[config.mk]
export PLATFORM = asap7
export DESIGN_NAME = game_ctrl
export DESIGN_NICKNAME = d
export VERILOG_FILES = /design/src/rtl/game_pkg.sv /design/src/rtl/tick_timer.sv /design/src/rtl/game_ctrl.sv
export SDC_FILE = /design/constraint.sdc
export NUM_CORES = 1
export LEC_CHECK = 0
export BUFFER_PORTS_ARGS = -buffer_cell BUFx4_ASAP7_75t_R
export CAP_MARGIN = 20
export CORE_MARGIN = 1
export CORE_UTILIZATION = 50
export CORNER = WC
export CTS_CLUSTER_DIAMETER = 20
export DETAILED_ROUTE_END_ITERATION = 12
export GPL_TIMING_DRIVEN = 0
export PLACE_DENSITY = 0.72
export SYNTH_ARGS = -nofsm -noshare
export SYNTH_HDL_FRONTEND = slang
export SYNTH_HIERARCHICAL = 1
export SYNTH_MINIMUM_KEEP_SIZE = 0
export SYNTH_SLANG_ARGS = --single-unit
export TNS_END_PERCENT = 50
[constraint.sdc]
# times in ps, capacitances in fF
create_clock -name clk -period 1335 [get_ports clk]
set_input_delay 66.75 -clock clk [delete_from_list [all_inputs] [get_ports clk]]
set_output_delay 66.75 -clock clk [all_outputs]
set_load 1 [all_outputs]
[src/rtl/game_pkg.sv]
// Shared definitions for the game-flow controller: state encoding and lives sizing.
package game_pkg;

  localparam int unsigned LIVES_W   = 3;
  localparam int unsigned LIVES_MAX = 7;

  typedef enum logic [2:0] {
    StIdle  = 3'd0,
    StReady = 3'd1,
    StPlay  = 3'd2,
    StDying = 3'd3,
    StWin   = 3'd4,
    StLose  = 3'd5
  } state_e;

endpackage

[src/rtl/tick_timer.sv]
// Counts game-frame ticks and flags the tick that lands on the programmed terminal count.
module tick_timer #(
  parameter int unsigned CntW = 2
) (
  input  logic            clk,
  input  logic            rst,
  input  logic            clear_i,
  input  logic            tick_i,
  input  logic [CntW-1:0] limit_i,
  output logic            done_o
);

  logic [CntW-1:0] cnt_d, cnt_q;

  assign done_o = tick_i && (cnt_q == limit_i);

  always_comb begin
    cnt_d = cnt_q;
    if (clear_i) begin
      cnt_d = '0;
    end else if (tick_i) begin
      cnt_d = cnt_q + 1'b1;
    end
  end

  always_ff @(posedge clk or negedge rst) begin
    if (!rst) begin
      cnt_q <= '0;
    end else begin
      cnt_q <= cnt_d;
    end
  end

endmodule

[src/rtl/game_ctrl.sv]
// Game-flow FSM: lives, ready/death delays, respawn pulses and end-of-game flags.
module game_ctrl
  import game_pkg::*;
#(
  parameter int unsigned LIVES       = 3,
  parameter int unsigned READY_TICKS = 120,
  parameter int unsigned DIE_TICKS   = 60
) (
  input  logic               clk,
  input  logic               rst,
  input  logic               tick,
  input  logic               start,
  input  logic               crash,
  input  logic               all_eaten,
  output logic [2:0]         state,
  output logic               run_en,
  output logic               respawn,
  output logic [LIVES_W-1:0] lives,
  output logic               over,
  output logic               win
);

  localparam int unsigned MaxTicks = (READY_TICKS > DIE_TICKS) ? READY_TICKS : DIE_TICKS;
  localparam int unsigned CntW     = (MaxTicks > 1) ? $clog2(MaxTicks) : 1;

  state_e             state_d, state_q;
  logic [LIVES_W-1:0] lives_d, lives_q;
  logic               run_en_d, run_en_q;
  logic               respawn_d, respawn_q;
  logic               over_d, over_q;
  logic               win_d, win_q;

  logic            timer_tick;
  logic            timer_done;
  logic [CntW-1:0] timer_limit;

  // Only the two timed states consume ticks; the limit follows the current state.
  assign timer_tick  = tick && (state_q == StReady || state_q == StDying);
  assign timer_limit = (state_q == StDying) ? CntW'(DIE_TICKS - 1) : CntW'(READY_TICKS - 1);

  tick_timer #(
    .CntW (CntW)
  ) u_tick_timer (
    .clk     (clk),
    .rst     (rst),
    .clear_i (state_d != state_q),
    .tick_i  (timer_tick),
    .limit_i (timer_limit),
    .done_o  (timer_done)
  );

  always_comb begin
    state_d = state_q;
    lives_d = lives_q;
    unique case (state_q)
      StIdle, StWin, StLose: begin
        if (start) begin
          state_d = StReady;
          lives_d = LIVES_W'(LIVES);
        end
      end
      StReady: begin
        if (timer_done) state_d = StPlay;
      end
      StPlay: begin
        if (all_eaten) begin
          state_d = StWin;
        end else if (crash) begin
          state_d = StDying;
          lives_d = (lives_q == '0) ? '0 : lives_q - 1'b1;
        end
      end
      StDying: begin
        if (timer_done) state_d = (lives_q == '0) ? StLose : StReady;
      end
      default: state_d = StIdle;
    endcase

    run_en_d  = (state_d == StPlay);
    respawn_d = (state_d == StReady) && (state_q != StReady);
    over_d    = (state_d == StWin) || (state_d == StLose);
    win_d     = (state_d == StWin);
  end

  always_ff @(posedge clk or negedge rst) begin
    if (!rst) begin
      state_q   <= StIdle;
      lives_q   <= '0;
      run_en_q  <= 1'b0;
      respawn_q <= 1'b0;
      over_q    <= 1'b0;
      win_q     <= 1'b0;
    end else begin
      state_q   <= state_d;
      lives_q   <= lives_d;
      run_en_q  <= run_en_d;
      respawn_q <= respawn_d;
      over_q    <= over_d;
      win_q     <= win_d;
    end
  end

  assign state   = state_q;
  assign lives   = lives_q;
  assign run_en  = run_en_q;
  assign respawn = respawn_q;
  assign over    = over_q;
  assign win     = win_q;

endmodule

==> metrics.md <==
| Metric | Value |
|---|---|
| Core outline area | ~32 um2 |
| Clock transition at path regs | 46 ps |
| Worst slew pin tran | about 86 ps |
| Post-CTS Setup Inserts | 0 |
| Vias per inst | 5.90 |
| Minimum clock period | roughly 780 ps |
| Vias in the first global route | between 1000 and 1500 |
| CP Capture Type | register |
| Crit path kind | reg -> reg |
| Mapped Area | 16.7 um2 |
| I/O pin cnt | 16 |
| Final hold vios | 0 |
| RSZ-0062 raised after global routing | no |
| Antenna-violating nets left | 0 |
| Tcrit/Tclk final | 58.2% |
| Ys async rst share | between 90% and 100% |
| Distinct cell type count after synthesis | 38 |
| Placed cell count | between 150 and 200 |
| Synth Flop Type | DFFASRHQNx1 |
| FF+latch count, synth | 16 |
| Max VDD drop | between 0.0015 and 0.002 V |
| Setup tns final | 0 ps |
| Count of input and output buffers | 15 |
| CTS resizes | 0 |
| Crit path DAT | 816 ps |
| Die Area | about 60 um2 |
| Skew-Pair Late Insertion Delay | 65 ps |
| Static leakage | around 260 nW |
| HPWL after detailed placement | ~210 um |
| Worst R2R Start | state[1] |
| Worst Path Required | 1374 ps |
| Slack of the critical path | ~560 ps |
| Place WS | approximately 560 ps |
| Hold crit path type | in -> async |
| Power Dens Cells | 2170 nW/um2 |
| Fin cells | 193 |
| DR iter-0 viols | 27 |
| Headroom to the max-slew limit | approximately 73% |
| CP bufs+invs | 6 |
| CTS Hold Bufs | 1 |
| Drt drc | 0 |
| Worst Skew | 5.68 ps |
| CTS Buf Count | 3 |
| WL per Instance | between 1 and 1.5 um |
| Area Growth Syn to Fin | 24.1% |
| Outcome | finished, final reports clean |
| Diodes inserted | 0 |
| Share of layout cells above drive strength 1 | around two fifths |
| Initial core utilization | 51.3% |
| First-pass GRT wire length | about 460 um |
| Fmax | roughly 1300 MHz |
| Final net count | around 160 |
| GRT Residual Overflow | 0 |
| Fillers | 171 |
| R2R depth | 15 |
| Startpoint Class | register |
| Critical Path Stages | 15 |
| CTS Root Cell | BUFx2 |
| All-Layer GR Usage | 5.91% |
| Slowest CP cell | DFFASRHQNx1 |
| Worst path max stage delay | 111 ps |
| Ys Warns | 33 |
| Clk buf depth | 2 |
| CTS tree | built |
| CTS Sinks | 16 |
| Seq/Total Area, Yosys | 36.4% |
| H-Tree Depth | 1 |
| Worst-path cell chain | BUFx12f -> INVx11 -> AND3x1 -> BUFx6f -> INVx1 -> XOR2x2 -> AND4x1 -> AND5x2 -> AND4x1 -> AOI211x1 -> AO221x2 -> BUFx2 -> INVx1 -> AND5x1 -> AO21x1 |
| Detailed Route WL | 268 um |
| Routability congestion estimate | between 0.4 and 0.5 |
| Post-Syn Instances | roughly 110 |
| MaxCap Viol Count | 0 |
| Avg Synthesized Cell Area | 0.147 um2 |
| # setup viols final | 0 |
| Worst Path Max Fanout | 9 |
| Fin. max-slew vios | 0 |
| Die height | between 7 and 8 um |
| Largest net degree at the start of global routing | 17 |
| TritonRoute pass-1 iters | 2 |
| FP Rows | 21 |
| Die Width | 7.77 um |
| Crit path from | state[1] |
| Largest delay share family, worst path | simple AND/OR/NAND/NOR gates |
| Vias after detailed routing | 1138 |
==> power breakdown <==
group	internal, mW	total, mW	switching (mW)
registers	0.0123	0.0155	0.00317
logic	0.0129	0.0220	0.00884
clock network	0.00377	0.00729	0.00352
total	0.0290	0.0448	0.0155
==> worst paths after layout <==
path	to	slack [ps]
worst min-delay path	win	23
worst max-delay path	u_tick_timer/cnt_q[3]	558
worst min register to register	lives[1]	103
max in group asynchronous	lives[2]	1285
worst max register to register	u_tick_timer/cnt_q[3]	558
min in group clk	state[2]	78
==> layer usage <==
layer	share of wire (%)	global-route usage, %	vias up	routed length [um]
M1	-	-	433	-
M6	0	0	0	0
M5	3.7	2.18	0	10
M3	51	12.4	61	138
M4	7.1	1.75	15	19
M7	0	0	-	0
M2	37	12.5	629	99
==> layout make-up <==
class,instances,area (um2),share of cell area (%)
multi-input combinational,68,8.12,39.3
inverter,18,1.05,5.08
buffer,9,1.33,6.42
tie,20,0.875,4.23
timing repair buffer,16,1.60,7.76
clock buffer,4,0.394,1.91
sequential,16,6.07,29.4
tap,42,1.22,5.93
==> cells by family (layout without fill, tap and decap cells) <==
| group | count (synthesis) | in the layout | synth area share [%] |
|---|---|---|---|
| AO/OA/AOI/OAI | 23 | 23 | 16.9 |
| XOR/XNOR | 8 | 8 | 7.79 |
| buffers and inverters | 27 | 47 | 14.3 |
| flip-flops | 16 | 16 | 36.4 |
| other | 2 | 20 | 0.525 |
| AND/OR/NAND/NOR | 37 | 37 | 24.1 |
==> cell usage after synthesis (3+ instances only) <==
master / n / area (um2)
AND3x1: 6 / 0.525
AO21x1: 6 / 0.525
BUFx2: 3 / 0.219
BUFx6f: 4 / 0.583
DFFASRHQNx1: 16 / 6.07
INVx1: 15 / 0.656
NOR2x1: 6 / 0.525
OA211x2: 3 / 0.350
OA21x2: 3 / 0.306
OAI21x1: 3 / 0.350
OR2x2: 3 / 0.262
OR3x1: 4 / 0.350
XOR2x2: 6 / 0.962
==> cell usage in the layout, fill, tap and decap left out, drive strengths merged <==
cell       count
OA211          3
AOI211         1
OAI21          3
INV           18
AND4           4
AO21           7
OA21           3
AOI21          1
OR4            2
NAND2          2
OA31           2
XNOR2          1
AND5           3
OA22           1
NOR2           6
OAI22          1
TIEHI         20
AND3           7
XOR2           7
AND2           2
OR5            1
BUF           29
AO221          1
OR2            4
DFFASRHQN     16
NOR3           2
OR3            4
==> flip-flops by register name, indices dropped and copies added, names as in the netlist <==
register            count
u_tick_timer/cnt_q      7
state                   3
respawn                 1
lives                   3
run_en                  1
win                     1
==> worst reg2reg max path, stage delays in order, from the launching register on <==
cell and delay, ps:
DFFASRHQNx1 111, BUFx12f 42, INVx11 15, AND3x1 40
BUFx6f 28, INVx1 17, XOR2x2 51, AND4x1 47
AND5x2 63, AND4x1 52, AOI211x1 48, AO221x2 65
BUFx2 44, INVx1 39, AND5x1 66, AO21x1 25
==> stage by stage <==
step | util (%) | hold slack [ps] | total power, mW | cell area (um2)
global placement | 62.2 | 80.3 | 0.0376 | 20.2
floorplan | - | 38.5 | 0.0345 | 17.4
CTS | 63.7 | 21.8 | 0.0450 | 20.7
finish | 63.7 | 22.6 | 0.0448 | 20.7
detailed placement | 62.2 | 80.3 | 0.0378 | 20.2
global route | 63.7 | 19.7 | 0.0465 | 20.7
Note: power is estimated with default switching activity, not from simulation.
